===== config.mk =====
export PLATFORM = ihp-sg13g2
export DESIGN_NAME = serializer_8x1
export DESIGN_NICKNAME = d
export VERILOG_FILES = /design/src/rtl/serializer_8x1_pkg.sv /design/src/rtl/mux_8x1.sv /design/src/rtl/serializer_8x1.sv
export SDC_FILE = /design/constraint.sdc
export NUM_CORES = 1
export LEC_CHECK = 0
export BUFFER_PORTS_ARGS = -buffer_cell sg13g2_buf_2
export CORE_AREA = 25 25 88 91
export DETAILED_ROUTE_END_ITERATION = 8
export DIE_AREA = 0 0 113 116
export SKIP_LAST_GASP = 1
export SLEW_MARGIN = 0
export SYNTH_ARGS = -nofsm -noshare
export SYNTH_HDL_FRONTEND = slang
export SYNTH_SLANG_ARGS = --single-unit

===== constraint.sdc =====
create_clock -name clk -period 0.95 [get_ports clk]
set_input_delay 0.1425 -clock clk [delete_from_list [all_inputs] [get_ports clk]]
set_output_delay 0.1425 -clock clk [all_outputs]
set_load 0.02 [all_outputs]

===== src/rtl/serializer_8x1_pkg.sv =====
// serializer_8x1_pkg: state encoding, word/select widths and parity helper shared by serializer_8x1.
package serializer_8x1_pkg;

    localparam int WORD_W = 8;
    localparam int SEL_W  = 3;

    typedef enum logic [1:0] {
        ST_IDLE   = 2'd0,
        ST_SHIFT  = 2'd1,
        ST_PARITY = 2'd2
    } state_t;

    // Even parity: the emitted bit makes the total count of ones even.
    function automatic logic even_parity(input logic [WORD_W-1:0] w);
        return ^w;
    endfunction

endpackage


===== src/rtl/mux_8x1.sv =====
// mux_8x1: 8-to-1 single-bit multiplexer, y = I[{s2,s1,s0}].
module mux_8x1 (
    input  logic i0,
    input  logic i1,
    input  logic i2,
    input  logic i3,
    input  logic i4,
    input  logic i5,
    input  logic i6,
    input  logic i7,
    input  logic s0,
    input  logic s1,
    input  logic s2,
    output logic y
);

    logic [7:0] w_in;
    logic [2:0] w_s;

    assign w_in = {i7, i6, i5, i4, i3, i2, i1, i0};
    assign w_s  = {s2, s1, s0};
    assign y    = w_in[w_s];

endmodule


===== src/rtl/serializer_8x1.sv =====
// serializer_8x1: 8-bit parallel-to-serial converter with valid/ready on both sides.
// Optional even-parity trailer bit when SER_PARITY_EN is defined.
module serializer_8x1
    import serializer_8x1_pkg::*;
#(
    parameter logic IDLE_LEVEL = 1'b0
) (
    input  logic              clk,
    input  logic              rst,
    input  logic              in_valid,
    output logic              in_ready,
    input  logic [WORD_W-1:0] din,
    output logic              ser_valid,
    input  logic              ser_ready,
    output logic              ser_out,
    output logic [SEL_W-1:0]  sel,
    output logic              last,
    output logic              busy
);

`ifdef SER_PARITY_EN
    localparam logic PAR_EN = 1'b1;
`else
    localparam logic PAR_EN = 1'b0;
`endif

    state_t            r_state;
    state_t            w_state_nxt;
    logic [WORD_W-1:0] r_word;
    logic [WORD_W-1:0] w_word_nxt;
    logic [SEL_W-1:0]  r_sel;
    logic [SEL_W-1:0]  w_sel_nxt;
    logic              w_accept;
    logic              w_hs;
    logic              w_bit;
    logic              w_final;

    mux_8x1 u_mux (
        .i0 (r_word[0]),
        .i1 (r_word[1]),
        .i2 (r_word[2]),
        .i3 (r_word[3]),
        .i4 (r_word[4]),
        .i5 (r_word[5]),
        .i6 (r_word[6]),
        .i7 (r_word[7]),
        .s0 (r_sel[0]),
        .s1 (r_sel[1]),
        .s2 (r_sel[2]),
        .y  (w_bit)
    );

    assign in_ready  = (r_state == ST_IDLE);
    assign busy      = ~in_ready;
    assign ser_valid = busy;
    assign sel       = r_sel;
    assign w_accept  = in_valid & in_ready;
    assign w_hs      = ser_valid & ser_ready;
    assign w_final   = (r_sel == SEL_W'(WORD_W - 1));

    always_comb begin
        w_state_nxt = r_state;
        w_word_nxt  = r_word;
        w_sel_nxt   = r_sel;
        ser_out     = IDLE_LEVEL;
        last        = 1'b0;
        case (r_state)
            ST_IDLE: begin
                if (w_accept) begin
                    w_word_nxt  = din;
                    w_sel_nxt   = '0;
                    w_state_nxt = ST_SHIFT;
                end
            end
            ST_SHIFT: begin
                ser_out = w_bit;
                last    = w_final & ~PAR_EN;
                if (w_hs) begin
                    if (!w_final) begin
                        w_sel_nxt = r_sel + 1'b1;
                    end else if (PAR_EN) begin
                        // sel stays at 7 while the parity bit is on the wire
                        w_state_nxt = ST_PARITY;
                    end else begin
                        w_state_nxt = ST_IDLE;
                        w_sel_nxt   = '0;
                    end
                end
            end
            ST_PARITY: begin
                ser_out = even_parity(r_word);
                last    = 1'b1;
                if (w_hs) begin
                    w_state_nxt = ST_IDLE;
                    w_sel_nxt   = '0;
                end
            end
            default: begin
                w_state_nxt = ST_IDLE;
                w_sel_nxt   = '0;
            end
        endcase
    end

    always_ff @(posedge clk) begin
        if (rst) begin
            r_state <= ST_IDLE;
            r_word  <= '0;
            r_sel   <= '0;
        end else begin
            r_state <= w_state_nxt;
            r_word  <= w_word_nxt;
            r_sel   <= w_sel_nxt;
        end
    end

endmodule


## After elaboration in Yosys (flattened, before gate mapping)

Index checks and enable logic that the tools add are counted.

- Bitwise logic cells: 3
- Order comparisons: 1
- Muxes and demuxes: 14
- Eq/ne operators: 7
- $add $sub $neg: 1
- Reduce and logical (&&, ||, !) cells: 5

Operators by type and width:

| operator | number |
|---|---|
| two-way mux 3 bit | 4 |
| case mux 3 bit (3 select lines) | 1 |
| two-way mux 2 bit | 4 |
| parity 8 bit | 1 |
| inequality test 2 bit (second input constant) | 3 |
| case mux 2 bit (3 select lines) | 1 |
| less-than comparator 3 x 4 -> 1 bit (second input constant) | 1 |
| case mux 1 bit (2 select lines) | 2 |
| AND reduction 4 bit | 1 |
| adder 3 x 1 -> 3 bit (second input constant) | 1 |
| binary-select mux 1 bit (select 3 bit) | 1 |
| == test 3 bit (second input constant) | 1 |
| AND reduction 3 bit | 1 |
| AND 1 bit | 2 |
| == test 2 x 1 -> 1 bit (second input constant) | 1 |
| == test 2 bit (second input constant) | 1 |
| zero test 2 bit | 1 |
| inequality test 2 x 1 -> 1 bit (second input constant) | 1 |
| AND reduction 2 bit | 1 |
| two-way mux 1 bit | 1 |
| inverter 1 bit | 1 |

- Bits of input ports: 12
- Bits in registers: 13
- Output and inout bits: 8
- Word-level logic and storage cells: 34

## Logic depth before layout (Yosys ltp)

Gate-level depths: netlist of the first run.

- Word-level depth: 5
- Mapped depth: 5
- Mapped depth without buffers: 4

## Cells and area by module

A second synthesis of the first run with hierarchy kept.

- Cell total of the unflattened synthesis: 68
- Area, all modules: 1155.7 um2

Modules (own cells, without submodules):

| module | cells each | area each (um2) | sequential area each (um2) | instances |
|---|---|---|---|---|
| serializer_8x1 | 65 | 1061.4 | 587.9 | 1 |
| mux_8x1 | 3 | 94.3 | 0.0 | 1 |

## Worst setup path after synthesis of the first run

OpenSTA, ideal clock, no wires.

- Path kind: reg-to-output
- From: register r_sel[1], in the netlist sel[1]
- To: output port ser_out
- Data arrival time: 0.732 ns
- Data required time: 0.808 ns
- Stages on the path, launching flop included: 4
- Buffers on the path: 0
- Slack: 0.076 ns
- Path through: dfrbpq_1 > mux4_1 > inv_1 > a221oi_1

- Cells in the longest elaborated chain, start to end: 3

RTL lines:

| item | line | text |
|---|---|---|
| start, declared | serializer_8x1.sv:31 | `logic [SEL_W-1:0] r_sel;` |
| start signal, assigned | serializer_8x1.sv:113 | `r_sel <= w_sel_nxt;` |
| binary-select mux 1 bit (select 3 bit) | mux_8x1.sv:22 | `assign y = w_in[w_s];` |
| two-way mux 1 bit (not written as such) | mux_8x1.sv:22 |  |
| case mux 1 bit (2 select lines) | serializer_8x1.sv:67 | `case (r_state)` |
| end, declared | serializer_8x1.sv:15 | `output logic ser_out,` |

Every way passes these cells. The select of a mux whose other input is x is not followed.

## Final worst setup path of the first run

Same ends and word-level chain as after synthesis.

==> results of run 1 <==
power by group through the flow:
stage	Combinational, mW	Sequential (mW)	Clock [mW]
2_1_floorplan	0.0594	0.727	0
3_3_place_gp	0.0905	0.730	0
3_5_place_dp	0.0926	0.730	0
4_1_cts	0.0933	0.717	0.167
5_1_grt	0.105	0.719	0.184
6_report	0.0926	0.719	0.163
metal layers:
layer / up-vias / wire length [µm] / GRT usage [%]
Metal1: 316 / - / -
Metal2: 244 / 1220 / 6.22
Metal3: 6 / 1070 / 4.14
Metal4: 0 / 26 / 0
Metal5: - / 0 / 0
state kept, by name (all words and copies together) (netlist names):
name,cells
r_state,1
sel,3
r_word,8
worst paths after layout:
check                                              end  slack, ps  depth (start not counted)
worst min-delay path               sel[0]$_SDFFE_PP0P_        110                          2
worst min register to register  r_word[2]$_SDFFE_PP0P_        310                          2
worst max register to register  r_word[2]$_SDFFE_PP0P_        160                          4
worst max-delay path                           ser_out        -70                          4
cell usage in the layout (no fill, tap or decap), types with 2 or more instances in the layout:
master    Yosys  layout
nand2_1      17      17
buf_1         5       7
dfrbpq_2      0       4
a21oi_1      11      11
inv_1         4       4
nand3_1       4       4
nor2_1        5       5
o21ai_1       3       3
buf_2         0      22
tiehi         1      12
dfrbpq_1     12       8
nor3_1        2       2
through the flow:
| stage | total power [mW] | hold WS (ps) | cell area (µm²) | util, % | TNS [ps] |
|---|---|---|---|---|---|
| after floorplan | 0.786 | 195 | 1270 | - | 0 |
| after global placement | 0.820 | 293 | 1420 | 35.3 | 0 |
| after detailed placement | 0.823 | 293 | 1420 | 35.3 | 0 |
| after CTS | 0.977 | 110 | 1450 | 36.2 | -76.5 |
| after global routing | 1.01 | 100 | 1460 | 36.5 | -165 |
| final | 0.975 | 111 | 1460 | 36.5 | -65.3 |
cell families (layout without fill, tap and decap cells):
kind of cell / count (synthesis) / after routing / share of synthesized area [%]
simple gates: 34 / 34 / 23.4
compound gates: 15 / 15 / 11.9
flops: 12 / 12 / 49.5
buf+inv: 10 / 33 / 6.88
mux: 3 / 3 / 6.42
other cells: 1 / 12 / 0.612
xor+xnor: 1 / 1 / 1.22
what timing repair did:
action	CTS	global route
setup endpoints to repair	2	2
setup buffers	1	1
hold buffers	0	0
pin swaps	1	0
gates resized for setup	2	2
layout make-up:
type	instances	area [µm²]
fill	274	2550
sequential	12	595
timing repair buffer	26	223
clock buffer	3	27.2
inverter	4	21.8
multi-input combinational	53	510
tie	12	87.1
==> impl_metrics.json, run 1 <==
{
  "endpoint_kind": "output pin",
  "pin_count": 20,
  "slew_headroom_pct": 92.9,
  "path_clk_slew_ps": 70,
  "slowest_delay_ps": 210,
  "cp_max_fo": 3,
  "antenna_found_initial": 0,
  "hp-class": "in -> reg",
  "nets": 124,
  "drive_above_1_share_pct": 28.2,
  "drtAntennaViolNets": 0,
  "pwr-share-comb_pct": 9.5,
  "overflow": 0,
  "required_ps": 810,
  "drt-wirelength-per-cell_um": 21.0,
  "fp.dieH_um": 116,
  "crit_chain": "mux4_1 -> inv_1 -> a221oi_1 -> buf_2",
  "power_density_nw_per_um2": 666,
  "slowest_stage": "dfrbpq_2",
  "start_util_pct": 29.6,
  "hold_viol": 0,
  "syn2layout_area_growth_pct": 23.4,
  "synth_area_um2": 1190,
  "place.port_buffers": 19,
  "cts_root_buf": "buf_2",
  "ys_types": 22,
  "syn_avg_cell_area_um2": 15.6,
  "synth_top_area_share_pct": 49.5,
  "grt_usage_pct": 2.54,
  "setup_viol": 1,
  "finalCritPeriodShare_pct": 107,
  "drt_iter0_markers": 54,
  "irDropWorstVdd_uv": 3840,
  "clock_skew_ps": 0.208,
  "cp-startpoint": "sel[1]$_SDFFE_PP0P_",
  "fin_ws_ps": -65.3,
  "worst-setup-path-type": "reg -> out",
  "drcViolationCount": 0,
  "leakage_nw": 162,
  "yosysMostFrequentCell": "nand2_1",
  "path_delay_family": "flip-flops",
  "tap_cells": 0,
  "yosys_register_bits": 12,
  "coreArea_um2": 4010,
  "dpl_worst_slack_ps": 74.6,
  "fin_cells": 110,
  "min-delay-start": "rst",
  "power.share.clock_pct": 16.8,
  "r2r_start": "r_state[0]$_SDFFE_PP0P_",
  "rows": 17,
  "synthCells": 76,
  "die-area_um2": 13100,
  "cp.arrival_ps": 870,
  "tritoncts": "built",
  "fin_crit_ps": 1020,
  "antenna_cells": 0,
  "switching_share_pct": 16.8,
  "power.internal_mw": 0.810,
  "cts_htree_levels": 1,
  "grt_pass1_vias": 592,
  "die-width_um": 113,
  "rsz0062_at_grt": "yes",
  "clk_path_buf_depth": 2,
  "violations": "setup timing",
  "grt_max_degree": 9,
  "worstSkewPairLatency_ps": 160,
  "wl_um": 2310,
  "synth_area_leaders": "dfrbpq_1, nand2_1, a21oi_1",
  "dp_hpwl_um": 1940,
  "clock_sinks": 12,
  "drtPass1Iterations": 4,
  "cts-buffers-inserted": 3,
  "ys.flop_type": "dfrbpq_1",
  "synth-seq-area-share_pct": 49.5,
  "switchingPower_mw": 0.164,
  "drv_fanout": 0,
  "finalWeightedCongestion": 0.504,
  "synth_common_cells": "nand2_1, dfrbpq_1, a21oi_1",
  "yosys.area.top_type": "dfrbpq_1",
  "path_buf_inv": 2,
  "startpoint_type": "flip-flop",
  "status": "finished, violations left",
  "seq_power_share_pct": 73.8,
  "ys_warn_count": 1,
  "vias_per_cell": 5.15,
  "vias": 566,
  "grt_first_pass_wirelength_um": 3610,
  "fmax_mhz": 985,
  "drv_slew": 0,
  "worst_slew_pin_slew_ps": 178,
  "dp_cells": 105,
  "max_cap_violations": 0
}
Power figures use the tool's default switching activity.
==> inputs of run 2 (changes only) <==
--- a/config.mk
+++ b/config.mk
@@ -6,9 +6,11 @@
 export NUM_CORES = 1
 export LEC_CHECK = 0
 export BUFFER_PORTS_ARGS = -buffer_cell sg13g2_buf_2
+export CAP_MARGIN = 25
 export CORE_AREA = 25 25 88 91
 export DETAILED_ROUTE_END_ITERATION = 8
 export DIE_AREA = 0 0 113 116
+export RECOVER_POWER = 100
 export SKIP_LAST_GASP = 1
 export SLEW_MARGIN = 0
 export SYNTH_ARGS = -nofsm -noshare
==> impl_metrics.json, run 2 (synthesized netlist as in run 1, its figures left out) <==
{
  "status": "finished, violations left",
  "violations": "setup timing",
  "multiInputGateArea_um2": 510,
  "dp_hpwl_um": 1940,
  "drive_above_1_share_pct": 24.5,
  "die-area_um2": 13100,
  "grt_max_degree": 9,
  "syn2layout_area_growth_pct": 22.8,
  "finalWeightedCongestion": 0.504,
  "overflow": 0,
  "leakage_nw": 162,
  "nets": 124,
  "crit_chain": "mux4_1 -> inv_1 -> a221oi_1 -> buf_2",
  "cts_hold_buf": 0,
  "power_density_nw_per_um2": 667,
  "grt_util_metal2_pct": 6.22,
  "path_buf_inv": 2,
  "start_util_pct": 29.6,
  "slowest_delay_ps": 210,
  "tap_cells": 0,
  "cts_htree_levels": 1,
  "coreArea_um2": 4010,
  "irDropWorstVdd_uv": 3840,
  "cts-buffers-inserted": 3,
  "grt_first_pass_wirelength_um": 3610,
  "drv_fanout": 0,
  "nFillCells": 278,
  "drtAntennaViolNets": 0,
  "worstSkewPairLatency_ps": 160,
  "clock_sinks": 12,
  "path_delay_family": "flip-flops",
  "vias": 562,
  "layout_commonest_cell": "buf_2",
  "rows": 17,
  "wl_um": 2310,
  "fmax_mhz": 985,
  "grt_usage_pct": 2.54,
  "dpl_worst_slack_ps": 74.6,
  "wl_metal2_um": 1220,
  "wl_metal4_um": 26,
  "final_cell_mix": "buf_2, nand2_1, tiehi, a21oi_1, buf_1",
  "antenna_found_initial": 0,
  "top_usage_layer": "Metal2",
  "setup_viol": 1,
  "path_clk_slew_ps": 70,
  "rsz0062_at_grt": "yes",
  "slew_headroom_pct": 92.9,
  "die-width_um": 113,
  "clk_path_buf_depth": 2,
  "largest-register": "r_word",
  "tns_ps": -65.3,
  "largest_register_ffs": 8,
  "fin_ws_ps": -65.3,
  "cp.arrival_ps": 870,
  "slowest_stage": "dfrbpq_2",
  "drv_slew": 0,
  "vias_per_cell": 5.11,
  "hold_viol": 0,
  "hp-class": "in -> reg",
  "tritoncts": "built",
  "cts_root_buf": "buf_2",
  "finalCritPeriodShare_pct": 107,
  "cp_max_fo": 3,
  "worst_slew_pin_slew_ps": 178,
  "fp.dieH_um": 116,
  "use_metal4_pct": 0,
  "seqCellArea_um2": 593,
  "drt-wirelength-per-cell_um": 21.0,
  "place.port_buffers": 19,
  "drtPass1Iterations": 4,
  "worst-setup-path-type": "reg -> out",
  "metal3_usage_pct": 4.14,
  "drcViolationCount": 0,
  "whs_ps": 111,
  "required_ps": 810,
  "drt_iter0_markers": 54,
  "startpoint_type": "flip-flop",
  "endpoint_kind": "output pin",
  "grt_pass1_vias": 592,
  "wl_metal3_um": 1060,
  "pin_count": 20,
  "antenna_cells": 0,
  "fin_crit_ps": 1020,
  "clock_skew_ps": 0.174,
  "max_cap_violations": 0
}
[run 2: cell types whose count changed in the layout (fill, tap and decap cells not counted)]
cell      change
dfrbpq_1      +1
buf_1         +3
dfrbpq_2      -1
buf_2         -3
[run 2: worst paths after layout]
path | startpoint | end | slack, ps | cells after the start
hold reg to reg | r_word[2]$_SDFFE_PP0P_ | r_word[2]$_SDFFE_PP0P_ | 310 | 2
hold / removal | rst | sel[0]$_SDFFE_PP0P_ | 110 | 2
setup reg to reg | r_state[0]$_SDFFE_PP0P_ | r_word[2]$_SDFFE_PP0P_ | 120 | 4
setup / recovery | sel[1]$_SDFFE_PP0P_ | ser_out | -70 | 4
[run 2: metrics by stage]
| stage | instances | area, µm² | util (%) | total power [mW] |
|---|---|---|---|---|
| 4_1_cts | 109 | 1450 | 36.2 | 0.977 |
| 3_5_place_dp | 105 | 1420 | 35.3 | 0.823 |
| 6_report | 110 | 1460 | 36.3 | 0.971 |
| 5_1_grt | 110 | 1460 | 36.3 | 1.00 |
| 3_3_place_gp | 105 | 1420 | 35.3 | 0.820 |
| 2_1_floorplan | 87 | 1270 | - | 0.786 |
[run 2: area by class of cell]
class / instances / share of cell area [%]
timing repair buffer: 26 / 14.9
tie: 12 / 5.98
sequential: 12 / 40.7
inverter: 4 / 1.49
multi-input combinational: 53 / 35.0
clock buffer: 3 / 1.87
[run 2: routing by layer]
metal   part of all wire (%)  up-vias
Metal1                     -      316
Metal2                    53      240
Metal3                    46        6
Metal5                     0        -
Metal4                   1.1        0
[run 2: what timing repair did]
item / in CTS / in global routing
pin swaps: 1 / 0
cloned: 0 / 0
setup buffers: 1 / 1
setup endpoints to repair: 2 / 2
gates resized for setup: 2 / 2
[run 2: where the power goes]
group / switching (mW) / internal (mW)
registers: 0.0118 / 0.706
clock network: 0.0998 / 0.0633
logic: 0.0521 / 0.0385
